[config.mk]
export PLATFORM = asap7
export DESIGN_NAME = dual_port_ram_stream_reader
export DESIGN_NICKNAME = d
export VERILOG_FILES = /design/src/rtl/dual_port_ram_stream_reader.sv
export SDC_FILE = /design/constraint.sdc
export NUM_CORES = 1
export LEC_CHECK = 0
export ABC_AREA = 1
export BUFFER_PORTS_ARGS = -buffer_cell BUFx4_ASAP7_75t_R
export CAP_MARGIN = 25
export CORE_MARGIN = 1.5
export CORE_UTILIZATION = 57
export CORNER = TC
export CTS_CLUSTER_SIZE = 12
export DETAILED_ROUTE_END_ITERATION = 10
export PLACE_DENSITY_LB_ADDON = 0.2
export SLEW_MARGIN = 20
export SYNTH_ARGS = -nofsm -noshare
export SYNTH_HDL_FRONTEND = slang
export SYNTH_SLANG_ARGS = --single-unit
[constraint.sdc]
# times in ps, capacitances in fF
create_clock -name clk -period 290 [get_ports clk]
set_input_delay 14.5 -clock clk [delete_from_list [all_inputs] [get_ports clk]]
set_output_delay 14.5 -clock clk [all_outputs]
set_load 0.5 [all_outputs]
[src/rtl/dual_port_ram_stream_reader.sv]
// Read-side engine for a dual-port RAM. It sweeps a programmed address range
// on one read-only port and streams the words out on a valid/ready interface.
// A 2-entry skid FIFO absorbs the one-cycle RAM read latency, so the stream
// tolerates any backpressure without dropping or repeating a word.
module dual_port_ram_stream_reader #(
    parameter int unsigned DATA_WIDTH = 8,
    parameter int unsigned ADDR_WIDTH = 4
) (
    input  logic                  clk,
    input  logic                  rst_n,
    input  logic                  start,
    input  logic [ADDR_WIDTH-1:0] base_addr,
    input  logic [ADDR_WIDTH:0]   len,
    output logic                  busy,
    output logic                  done,
    output logic                  ram_en,
    output logic [ADDR_WIDTH-1:0] ram_addr,
    input  logic [DATA_WIDTH-1:0] ram_dout,
    output logic [DATA_WIDTH-1:0] m_data,
    output logic                  m_valid,
    input  logic                  m_ready,
    output logic                  m_last
);

    localparam logic [ADDR_WIDTH-1:0] AddrOne = 1;
    localparam logic [ADDR_WIDTH:0]   CntOne  = 1;

    typedef enum logic [1:0] {StIdle, StRun, StDrain} state_e;

    state_e                state_q;
    logic [ADDR_WIDTH:0]   issue_cnt_q;
    logic [ADDR_WIDTH:0]   beat_cnt_q;
    logic                  inflight_q;
    logic [DATA_WIDTH-1:0] fifo_q [2];
    logic                  rd_ptr_q;
    logic                  wr_ptr_q;
    logic [1:0]            fifo_cnt_q;

    logic                  pop;
    logic                  push;
    logic [2:0]            occupancy;

    // Handshake, FIFO head and the read-issue gate; occupancy counts words
    // already buffered plus the one in flight, net of this cycle's pop.
    always_comb begin
        pop       = m_valid && m_ready;
        push      = inflight_q;
        occupancy = {1'b0, fifo_cnt_q} + {2'b00, inflight_q} - {2'b00, pop};
        ram_en    = (state_q == StRun) && (issue_cnt_q != '0) && (occupancy < 3'd2);
        m_valid   = (fifo_cnt_q != 2'd0);
        m_data    = fifo_q[rd_ptr_q];
        m_last    = m_valid && (beat_cnt_q == CntOne);
    end

    // Control FSM, read issue counters and the return-path FIFO.
    always_ff @(posedge clk or negedge rst_n) begin
        if (!rst_n) begin
            state_q     <= StIdle;
            busy        <= 1'b0;
            done        <= 1'b0;
            ram_addr    <= '0;
            issue_cnt_q <= '0;
            beat_cnt_q  <= '0;
            inflight_q  <= 1'b0;
            fifo_q[0]   <= '0;
            fifo_q[1]   <= '0;
            rd_ptr_q    <= 1'b0;
            wr_ptr_q    <= 1'b0;
            fifo_cnt_q  <= 2'd0;
        end else begin
            done       <= 1'b0;
            inflight_q <= ram_en;

            if (ram_en) begin
                ram_addr    <= ram_addr + AddrOne;
                issue_cnt_q <= issue_cnt_q - CntOne;
            end

            if (push) begin
                fifo_q[wr_ptr_q] <= ram_dout;
                wr_ptr_q         <= ~wr_ptr_q;
            end

            if (pop) begin
                rd_ptr_q   <= ~rd_ptr_q;
                beat_cnt_q <= beat_cnt_q - CntOne;
            end

            fifo_cnt_q <= fifo_cnt_q + {1'b0, push} - {1'b0, pop};

            case (state_q)
                StIdle: begin
                    if (start) begin
                        if (len != '0) begin
                            ram_addr    <= base_addr;
                            issue_cnt_q <= len;
                            beat_cnt_q  <= len;
                            busy        <= 1'b1;
                            state_q     <= StRun;
                        end else begin
                            // Empty transfer: report completion without going busy.
                            done <= 1'b1;
                        end
                    end
                end
                StRun: begin
                    if (ram_en && (issue_cnt_q == CntOne)) begin
                        state_q <= StDrain;
                    end
                end
                StDrain: begin
                    if (pop && m_last) begin
                        busy    <= 1'b0;
                        done    <= 1'b1;
                        state_q <= StIdle;
                    end
                end
                default: state_q <= StIdle;
            endcase
        end
    end

endmodule

==> Word level (Yosys, flattened, before mapping) <==
Cells that the tools add are included.
{ "op_classes": {"n_addsub": 7, "mul": 0, "div_mod_pow": 0, "n_lt_le_gt_ge": 4, "eq_ne": 8, "shift": 0, "n_mux": 31, "n_bitwise": 4, "n_reduce_logical": 14} }
{ "ops": {"columns": ["operator", "count"], "rows": [
  ["$mux W5", 8],
  ["$mux W8", 4],
  ["$bwmux W16", 1],
  ["$mux W4", 4],
  ["$eq A5 B1 Y1 const B", 2],
  ["$reduce_bool A5 Y1", 2],
  ["$sub A5 B1 Y5 const B", 2],
  ["$demux W8 S1", 1],
  ["$mux W2", 4],
  ["$reduce_and A4 Y1", 2],
  ["$logic_and A1 B1 Y1", 7],
  ["$mux W1", 6],
  ["$ne A2 B2 Y1 const B", 3],
  ["$pmux W2 S3", 1],
  ["$add A4 B1 Y4 const B", 1],
  ["$ge A2 B2 Y1 const B", 2],
  ["$not A1 Y2", 2],
  ["$pmux W1 S2", 2],
  ["$reduce_bool A2 Y1", 2],
  ["$add A2 B1 Y3", 1],
  ["$lt A3 B2 Y1 const B", 1],
  ["$sub A3 B1 Y3", 1],
  ["$add A2 B1 Y2", 1],
  ["$eq A2 B1 Y1 const B", 1],
  ["6 further kinds", 7]
]} }
{ "totals": {"register_bits": 39, "latch_bits": 0, "mem_bits_rw": 0, "mem_bits_ro": 0, "input_bits": 21, "n_memories": 0} }

==> Depth between registers and ports, before layout <==
Gate-level depths: netlist of the first run.
{ "logic_depth": {"ltp_word": 9, "depth_mapped": 8} }

==> Worst setup path before layout of the first run <==
No wires, ideal clock.
{ "synth_path": {"path_kind": "reg2reg", "start": "register fifo_cnt_q[0]", "end": "register ram_addr[1]", "setup_ps": 21.9, "arrival_time_ps": 244.8, "required_time_ps": 268.1, "path_slack_ps": 23.3, "stages_incl_launch_ff": 9, "synth_period_minus_slack_ps": 266.7, "path_cell_list": "DFFASRHQNx1 > INVx3 > NAND2x1 > NAND2x1 > OAI21x1 > NOR2x2 > NOR2x2 > NAND2x1 > NAND2x2"} }
{ "synth_via": {"elab_chain_len": 9, "word_cells_on_any_way": 10, "classes_between": "add/sub (2); order compare (1); mux (4); reduce/logical (3)"} }
{ "synth_rtl": {"columns": ["item", "line", "rtl"], "rows": [
  ["start: declaration", "37", "logic [1:0] fifo_cnt_q;"],
  ["start signal: assignment", "89", "fifo_cnt_q <= fifo_cnt_q + {1'b0, push} - {1'b0, pop};"],
  ["parallel branches: the longest is 2 deep, another holds $add A2 B1 Y3", null, null],
  ["$sub A3 B1 Y3 *", "48", "occupancy = {1'b0, fifo_cnt_q} + {2'b00, inflight_q} - {2'b00, pop};"],
  ["$lt A3 B2 Y1 *", "49", "ram_en = (state_q == StRun) && (issue_cnt_q != '0) && (occupancy < 3'd2);"],
  ["$logic_and A1 B1 Y1 *", "49", null],
  ["named net ram_en", "16", "output logic ram_en,"],
  ["$mux W4 *", "74", "if (ram_en) begin"],
  ["$mux W4", "94", "if (len != '0) begin"],
  ["$mux W4", "93", "if (start) begin"],
  ["$mux W4 *", "91", "case (state_q)"],
  ["end signal: assignment", "75", "ram_addr <= ram_addr + AddrOne;"],
  ["end signal: assignment", "95", "ram_addr <= base_addr;"],
  ["end: declaration", "17", "output logic [ADDR_WIDTH-1:0] ram_addr,"]
]} }
Mark *: on every way through the listed nets, which the timed path passes.
A chain may end at the register's enable or synchronous reset.

==> Worst setup path in the final report of the first run <==
{ "layout_path": {"start": "register fifo_cnt_q[0]", "end": "output port ram_en"} }
{ "layout_via": {"elab_chain_len": 5, "word_cells_on_any_way": 6, "classes_between": "add/sub (2); order compare (1); reduce/logical (3)"} }
{ "layout_rtl": {"columns": ["item", "line"], "rows": [
  ["parallel branches: the longest is 2 deep, another holds $add A2 B1 Y3", null],
  ["$sub A3 B1 Y3 *", "48"],
  ["$lt A3 B2 Y1 *", "49"],
  ["$logic_and A1 B1 Y1 *", "49"],
  ["end: declaration", "16"]
]} }
Every way passes the cells marked *.

==> flow_metrics.tcl, run 1 <==
set metrics [dict create \
    status "complete, no violations" \
    track_usage 0.0665 \
    drt_first_pass_iters 2 \
    path_buf_inv 3 \
    reg2reg_from "fifo_cnt_q[0]$_DFF_PN0_" \
    cts_tree "built" \
    hold_viol 0 \
    synth_seq_cells 39 \
    cp_data_required_time_ps 276 \
    initial_core_util 0.599 \
    via_count 2325 \
    setup_slack_ps 21.4 \
    insertion_delay_ps 54 \
    critPathCaptureType "output port" \
    die_h_um 10.6 \
    syn_inst 226 \
    finalCriticalPeriod_ps 269 \
    rsz0062_at_grt "no" \
    clkTransAtPathRegs_ps 36 \
    dp_hpwl_um 429 \
    ys_seq_area_frac 0.445 \
    final_cell_area_sq_um 43.5 \
    netlist_area_sq_um 33.2 \
    dpl_cell_area_sq_um 40.5 \
    finClkSkew_ps 5.28 \
    place_ws_ps 32.3 \
    reg2reg_to "ram_addr[3]$_DFF_PN0_" \
    area_growth_pct 30.8 \
    finalSetupTns_ps 0 \
    avgSynthCellArea_sq_um 0.147 \
    cpPeakStageDelay_ps 84 \
    dp.cells 356 \
    min_from "len[4]" \
    cp_max_fo 4 \
    rows 27 \
    die_area_sq_um 113 \
    clockRootBuffer "BUFx2" \
    holdPathStages 3 \
    final-instance-count-excl-fill 397 \
    critPathKind "reg -> out" \
    cap_violations 0 \
    hold_end "issue_cnt_q[4]$_DFF_PN0_" \
    drive_gt1_frac 0.405 \
    overflow 0 \
    critical_path.cell_chain "INVx3, OA21x2, INVx2, OAI21x1, NOR2x2, BUFx4" \
    worst_pin_slew_ps 176 \
    reg2regPathDepth 9 \
    ctsHtreeMaxLevel 2 \
    hp-class "in -> reg" \
    clockBufferDepth 2 \
    ant_nets 0 \
    wl_um 585 \
    ys_warn_count 1 \
    place.gp.congestion 0.525 \
    period_share 0.926 \
    synth.distinct_cells 28 \
    worst_hold_slack_ps 4.42 \
    coreArea_sq_um 55.5 \
    r2r_setup_slack_ps 25 \
    routed_via_density 5.86 \
    synthTopCellsByArea "DFFASRHQNx1 (44%), NAND2x1 (11%), AOI21x1 (6.0%)" \
    io_pins 38 \
    yosysTopAreaCell "DFFASRHQNx1" \
    routedWlPerCell_um 1.47 \
    drt_iter0_drc 27 \
    leakagePower_nw 29.4 \
    relSlewSlack 0.449 \
    power_density_nw_per_um2 24600 \
    die_w_um 10.6 \
    drc 0 \
    start_kind "flop" \
    diodes 0 \
    grt_max_degree 40 \
    first_global_vias 2157 \
    netlist.area_leader.share 0.445 \
    cts-buffers-inserted 5 \
    clock-sinks 39 \
    clock.fmax_mhz 3720 \
    setup_viol 0 \
    maxSlewViolCount 0 \
    portBuffers 37 \
    crit_arrival_ps 254 \
    nNetsFinal 363 \
    grt_pass1_wl_um 961 \
    cp_slowest_cell "DFFASRHQNx1" \
    irDropWorstVdd_uv 5510 \
    path_delay_family "flip-flops" \
]
==> layout by cell type, fill, tap and decap left out, types with 10 or more instances in the layout <==
| master | instances |
|---|---|
| NAND2x1 | 43 |
| DFFASRHQNx1 | 39 |
| TIEHIx1 | 39 |
| BUFx2 | 38 |
| BUFx4 | 37 |
| INVx1 | 20 |
| OA21x2 | 18 |
| AOI21x1 | 17 |
| OAI21x1 | 15 |
| XOR2x2 | 11 |
| AND2x2 | 10 |
==> where the power goes <==
group / total, mW / internal (mW) / switching [mW]
clock: 0.0764 / 0.0238 / 0.0526
sequential: 0.342 / 0.273 / 0.0690
combinational: 0.653 / 0.331 / 0.322
==> cells in the mapped netlist <==
cell and number:
NOR2x1 9, XNOR2x2 1, NAND2x2 3, OAI21x1 15
OR5x2 1, BUFx2 6, TIEHIx1 1, OR2x2 1
AOI21x1 17, DFFASRHQNx1 39, NAND3x1 3, AND3x1 4
XOR2x2 11, AO21x2 1, INVx2 4, NOR2x2 2
AND5x1 2, AO21x1 4, NOR3x1 5, OR3x1 1
OA21x2 18, INVx1 20, INVx3 1, AND2x2 10
NAND2x1 43, OAI22x1 1, BUFx3 1, AOI22x1 2
==> metal layers <==
layer	vias to the layer above	track usage	routed length (um)
M1	920	-	-
M2	1265	0.144	220
M3	115	0.130	287
M4	25	0.0258	54
M5	0	0.0256	22
M6	0	0	0
M7	-	0	0
==> repair_timing <==
item                       in CTS  in global routing
gates resized for setup         0                  0
setup endpoints to repair       1                  0
hold endpoints to repair       69                 12
hold buffers                   25                  7
setup buffers                   1                  0
==> sequential cells by signal (all words and copies together), names as in the netlist <==
| register | count |
|---|---|
| wr_ptr_q | 1 |
| busy | 1 |
| state_q | 2 |
| ram_addr | 4 |
| issue_cnt_q | 5 |
| fifo_q | 16 |
| done | 1 |
| fifo_cnt_q | 2 |
| beat_cnt_q | 5 |
| rd_ptr_q | 1 |
| inflight_q | 1 |
==> worst max path at each step <==
stage | from | endpoint | slack [ps] | cells past startpoint
final | fifo_cnt_q[0]$_DFF_PN0_ | ram_en | 21 | 6
after global routing | fifo_cnt_q[0]$_DFF_PN0_ | ram_en | 9 | 6
after CTS | fifo_cnt_q[0]$_DFF_PN0_ | ram_en | 19 | 6
after detailed placement | state_q[0]$_DFFE_PN0P_ | ram_addr[0]$_DFF_PN0_ | 32 | 8
after global placement | state_q[0]$_DFFE_PN0P_ | ram_addr[0]$_DFF_PN0_ | 37 | 8
after floorplan | fifo_cnt_q[0]$_DFF_PN0_ | ram_addr[1]$_DFF_PN0_ | 23 | 8
==> through the flow <==
stage / power, mW / util
3_5_place_dp: 0.987 / 0.729
2_1_floorplan: 0.848 / -
5_1_grt: 1.11 / 0.784
3_3_place_gp: 0.981 / 0.729
4_1_cts: 1.07 / 0.774
6_report: 1.07 / 0.784
==> cells by family after synthesis <==
family                    count (synthesis)  share of synthesized area
AOI/OAI and AO/OA                        58                      0.194
xor gates and xnor gates                 12                     0.0579
buffers and inverters                    32                     0.0513
DFF                                      39                      0.445
other                                     1                    0.00132
and+or+nand+nor                          84                      0.250
==> worst register-to-register path, delay by kind of cell, from the launching register on <==
family | cells | stage delay, ps
and+or+nand+nor | 4 | 65
DFF | 1 | 84
buffers and inverters | 3 | 59
AOI/OAI and AO/OA | 2 | 43
==> cell type report <==
class,instances,area [sq um]
fill,278,12.0
clock inverter,2,0.146
sequential,39,14.8
multi-input combinational,154,16.7
clock buffer,6,0.437
timing repair buffer,78,6.95
tie,39,1.71
inverter,25,1.18
tap,54,1.57
No activity file was read; power rests on OpenSTA's default activity.
==> run 2: changes to the inputs <==
==> constraint.sdc (replaced) <==
# times in ps, capacitances in fF
create_clock -name clk -period 250 [get_ports clk]
set_input_delay 12.5 -clock clk [delete_from_list [all_inputs] [get_ports clk]]
set_output_delay 12.5 -clock clk [all_outputs]
set_load 0.5 [all_outputs]
==> run 2 against run 1 <==
Net effect: clock-buffer cell count did not move; critical path type is now reg -> reg; via count rose by 4.0%; setup slack got worse by 46 ps; cell count rose by 4.5%; die area did not move; clock skew rose by 0.86 ps; non-clock buffer count rose by 18; combinational power rose by 36%; core utilization rose by 4.2 points; routed wire length rose by 4.4%; sequential power rose by 15%; the flow now finishes with violations (setup timing).
==> flow_metrics.tcl, run 2 (synthesis results as in run 1) <==
set metrics [dict create \
    status "finished, violations left" \
    violations "setup timing" \
    diodes 0 \
    final-instance-count-excl-fill 415 \
    mostFrequentLayoutCells "NAND2x1 (39), DFFASRHQNx1 (39), TIEHIx1 (39)" \
    worst_pin_slew_ps 173 \
    regMostFlops "fifo_q" \
    initial_core_util 0.599 \
    first_global_vias 2298 \
    via_count 2417 \
    start_kind "flop" \
    dp.cells 362 \
    crit_arrival_ps 312 \
    track_usage 0.0697 \
    critPathKind "reg -> reg" \
    relSlewSlack 0.460 \
    leakagePower_nw 32.5 \
    grt_max_degree 40 \
    place_ws_ps 8.50 \
    ctsHtreeMaxLevel 2 \
    period_share 1.10 \
    cts_tree "built" \
    drt_iter0_drc 21 \
    irDropWorstVdd_uv 6690 \
    reg2reg_to "ram_addr[1]$_DFF_PN0_" \
    die_h_um 10.6 \
    drive_gt1_frac 0.452 \
    place.gp.congestion 0.530 \
    cp_max_fo 4 \
    power_density_nw_per_um2 30400 \
    final_cell_area_sq_um 45.8 \
    overflow 0 \
    wl_um 611 \
    finClkSkew_ps 6.14 \
    clock.fmax_mhz 3640 \
    final.fill_count 239 \
    clock-sinks 39 \
    dp_hpwl_um 436 \
    rsz0062_at_grt "yes" \
    reg2regPathDepth 10 \
    insertion_delay_ps 55 \
    finalSetupTns_ps -118 \
    ant_nets 0 \
    die_w_um 10.6 \
    critPathCaptureType "flop" \
    routed_via_density 5.82 \
    largestRegisters "fifo_q: 16 flops, beat_cnt_q: 5 flops, issue_cnt_q: 5 flops" \
    hold_viol 0 \
    min_from "base_addr[0]" \
    portBuffers 37 \
    power.total_mw 1.39 \
    clkTransAtPathRegs_ps 40 \
    holdPathStages 4 \
    drt_first_pass_iters 4 \
    setup_slack_ps -24.7 \
    drc 0 \
    reg2reg_from "fifo_cnt_q[1]$_DFF_PN0_" \
    regArea_sq_um 14.8 \
    m3_length_um 307 \
    cts-buffers-inserted 5 \
    area_growth_pct 37.9 \
    io_pins 38 \
    nNetsFinal 381 \
    fin_util 0.826 \
    r2r_setup_slack_ps -25 \
    worst_hold_slack_ps 4.09 \
    maxSlewViolCount 0 \
    setup_viol 7 \
    die_area_sq_um 113 \
    largest_register_ffs 16 \
    multi_input_area_sq_um 16.9 \
    hp-class "in -> reg" \
    dpl_cell_area_sq_um 41.2 \
    wl_m4_um 54 \
    cap_violations 0 \
    coreArea_sq_um 55.5 \
    clockRootBuffer "BUFx2" \
    rows 27 \
    hold_end "ram_addr[0]$_DFF_PN0_" \
    clockBufferDepth 2 \
    finalCriticalPeriod_ps 275 \
    routedWlPerCell_um 1.47 \
    wl_m2_um 225 \
    grt_pass1_wl_mm 1.02 \
    cp_data_required_time_ps 287 \
]
-- run 2: worst max path at each step --
stage                                  endpoint  slack [ps]               startpoint  cells after the start
after floorplan           ram_addr[1]$_DFF_PN0_         -14  fifo_cnt_q[0]$_DFF_PN0_                      8
after CTS                                ram_en         -23  fifo_cnt_q[0]$_DFF_PN0_                      7
after detailed placement  ram_addr[0]$_DFF_PN0_           8  fifo_cnt_q[1]$_DFF_PN0_                      8
after global placement    ram_addr[1]$_DFF_PN0_          12  fifo_cnt_q[0]$_DFF_PN0_                      8
after global routing      ram_addr[1]$_DFF_PN0_         -36  fifo_cnt_q[0]$_DFF_PN0_                     10
final                     ram_addr[1]$_DFF_PN0_         -25  fifo_cnt_q[1]$_DFF_PN0_                     10
-- run 2: where the power goes --
part           internal [mW]  total (mW)  switching (mW)
Clock                 0.0410       0.105          0.0641
Sequential             0.317       0.395          0.0786
Combinational          0.481       0.891           0.410
Total                  0.838        1.39           0.553
-- run 2: worst max-delay path: stages (launching register included) --
cell	delay, ps
DFFASRHQNx1	76
INVx1	20
OA21x2	30
INVx2	9
OAI21x1	12
NOR2x2	17
BUFx3	22
BUFx6f	20
NOR2x2	17
NAND2x1	16
NAND2x2	14
-- run 2: repair_timing --
item	CTS	global route
endpoints found under the setup margin	4	20
pin swaps	2	7
hold buffers	31	1
gates resized for setup	4	9
endpoints found under the hold margin	69	1
setup buffers	5	8
-- run 2: cell type report --
| class | count | area share |
|---|---|---|
| multi-input combinational | 154 | 0.370 |
| sequential | 39 | 0.323 |
| timing repair buffer | 96 | 0.193 |
| tie | 39 | 0.0372 |
| tap | 54 | 0.0344 |
| inverter | 25 | 0.0264 |
| clock buffer | 6 | 0.0124 |
| clock inverter | 2 | 0.00382 |
-- run 2: routing by layer --
layer  GRT usage  vias up  share of wire
M7             0        -              0
M6             0        0              0
M5        0.0219        0          0.039
M4        0.0251       26          0.088
M3         0.139      109           0.50
M2         0.154     1326           0.37
M1             -      956              -
==> run 3: changes to the inputs <==
--- a/config.mk
+++ b/config.mk
@@ -6,15 +6,16 @@
 export NUM_CORES = 1
 export LEC_CHECK = 0
 export ABC_AREA = 1
-export BUFFER_PORTS_ARGS = -buffer_cell BUFx4_ASAP7_75t_R
 export CAP_MARGIN = 25
 export CORE_MARGIN = 1.5
-export CORE_UTILIZATION = 57
+export CORE_UTILIZATION = 63
 export CORNER = TC
 export CTS_CLUSTER_SIZE = 12
 export DETAILED_ROUTE_END_ITERATION = 10
+export DONT_BUFFER_PORTS = 1
 export PLACE_DENSITY_LB_ADDON = 0.2
 export SLEW_MARGIN = 20
 export SYNTH_ARGS = -nofsm -noshare
 export SYNTH_HDL_FRONTEND = slang
 export SYNTH_SLANG_ARGS = --single-unit
+export TNS_END_PERCENT = 30
==> run 3 against run 2 <==
Net effect: the flow still finishes with violations (setup timing); worst hold slack got worse by 1.9 ps; power fell by 6.4%; clock power rose by 8%; core utilization rose by 3.0 points; non-clock buffer count fell by 10; final area fell by 5.2%; die area fell by 6.9%; sequential share of layout area rose by 1.8 points; first-iteration DRC count rose by 110%; highest routed layer unchanged.
==> flow_metrics.tcl, run 3 (synthesis results as in run 1) <==
set metrics [dict create \
    status "finished, violations left" \
    violations "setup timing" \
    crit_top_cell "OAI21x1" \
    clockBufferDepth 2 \
    dp_hpwl_um 440 \
    ant_nets 0 \
    ctsHtreeMaxLevel 2 \
    cp_slowest_cell "DFFASRHQNx1" \
    die_w_um 10.3 \
    crit_arrival_ps 247 \
    setup_viol 5 \
    insertion_delay_ps 55 \
    io_pins 38 \
    routed_via_density 6.28 \
    via_count 2531 \
    portBuffers 0 \
    leakagePower_nw 29.0 \
    nNetsFinal 371 \
    setup_slack_ps -9.61 \
    diodes 0 \
    wl_m2_um 225 \
    regArea_sq_um 14.8 \
    area_growth_pct 30.7 \
    cpPeakStageDelay_ps 75 \
    die_area_sq_um 105 \
    worst_hold_slack_ps 2.18 \
    r2r_setup_slack_ps -3 \
    routedWlPerCell_um 1.74 \
    relSlewSlack 0.468 \
    maxSlewViolCount 0 \
    place.gp.congestion 0.516 \
    cap_violations 0 \
    grt_pass1_wl_mm 1.17 \
    largest_register_ffs 16 \
    mostFrequentLayoutCells "BUFx2 (72), NAND2x1 (41), DFFASRHQNx1 (39), TIEHIx1 (39), INVx1 (19)" \
    coreArea_sq_um 50.8 \
    regMostFlops "fifo_q" \
    multi_input_area_sq_um 16.8 \
    cp_max_fo 4 \
    critPathCaptureType "output port" \
    dpl_cell_area_sq_um 37.3 \
    rows 26 \
    clockRootBuffer "BUFx2" \
    final_cell_area_sq_um 43.4 \
    drt_iter0_drc 44 \
    die_h_um 10.3 \
    clock-sinks 39 \
    period_share 1.04 \
    power.total_mw 1.30 \
    critPathKind "reg -> out" \
    clkTransAtPathRegs_ps 38 \
    irDropWorstVdd_uv 7470 \
    rsz0062_at_grt "yes" \
    drt_first_pass_iters 4 \
    final.fill_count 190 \
    worst_pin_slew_ps 170 \
    drc 0 \
    final_common_cell "BUFx2" \
    m3_length_um 370 \
    critical_path.cell_chain "BUFx3, OAI21x1, NAND2x2, OAI21x1, NOR2x2, BUFx6f" \
    hp-class "in -> reg" \
    largestRegisters "fifo_q: 16 flops, beat_cnt_q: 5 flops, issue_cnt_q: 5 flops" \
    start_kind "flop" \
    overflow 0 \
    clock.fmax_mhz 3850 \
    track_usage 0.0835 \
    finalCriticalPeriod_ps 260 \
    hold_viol 0 \
    cts_tree "built" \
    wl_m4_um 81 \
    cts-buffers-inserted 5 \
    finClkSkew_ps 5.16 \
    wl_um 702 \
    grt_max_degree 40 \
    cp_data_required_time_ps 238 \
    drive_gt1_frac 0.427 \
    first_global_vias 2414 \
    power_density_nw_per_um2 30000 \
    initial_core_util 0.654 \
]
-- run 3: power by group --
group	switching, mW	internal (mW)
Clock	0.0636	0.0490
Combinational	0.398	0.393
Sequential	0.0829	0.317
Total	0.544	0.759
-- run 3: timing repair --
| item | CTS | global route |
|---|---|---|
| hold buffers | 66 | 1 |
| endpoints found under the setup margin | 1 | 12 |
| endpoints found under the hold margin | 72 | 1 |
| resized for setup | 2 | 2 |
| pin swaps | 1 | 0 |
| setup buffers | 3 | 1 |
-- run 3: worst max-delay path, delay by kind of cell, from the launching register on --
| kind | cells | cell delay [ps] |
|---|---|---|
| compound gates | 2 | 33 |
| simple gates | 2 | 31 |
| flops | 1 | 75 |
| buf+inv | 2 | 51 |
-- run 3: worst paths after layout --
check	start	to	depth (start not counted)
setup reg to reg	fifo_cnt_q[0]$_DFF_PN0_	ram_addr[1]$_DFF_PN0_	9
hold / removal	base_addr[1]	ram_addr[1]$_DFF_PN0_	5
max in group asynchronous	rst_n	done$_DFF_PN0_	2
setup / recovery	fifo_cnt_q[0]$_DFF_PN0_	ram_en	6
min in group asynchronous	rst_n	fifo_q[14]$_DFFE_PN0P_	2
hold reg to reg	ram_addr[2]$_DFF_PN0_	ram_addr[2]$_DFF_PN0_	1
-- run 3: layout make-up --
cell class	count	area share
sequential	39	0.340
tie	39	0.0393
timing repair buffer	86	0.152
clock buffer	7	0.0164
multi-input combinational	154	0.387
tap	52	0.0349
inverter	25	0.0279
clock inverter	1	0.00201
-- run 3: per-stage QoR --
| stage | instances | util | setup slack, ps | TNS (ps) |
|---|---|---|---|---|
| floorplan | 264 | - | -14.0 | -64.7 |
| global placement | 324 | 0.735 | 14.0 | 0 |
| detailed placement | 324 | 0.735 | 10.7 | 0 |
| CTS | 401 | 0.852 | -6.13 | -6.13 |
| global route | 403 | 0.855 | -18.0 | -53.7 |
| finish | 403 | 0.855 | -9.61 | -16.5 |
-- run 3: routing by layer --
metal / part of all wire / vias to the layer above / global-route usage
M7: 0 / - / 0
M1: - / 936 / -
M6: 0 / 0 / 0
M3: 0.53 / 188 / 0.171
M4: 0.12 / 31 / 0.0264
M5: 0.034 / 0 / 0.0258
M2: 0.32 / 1376 / 0.182
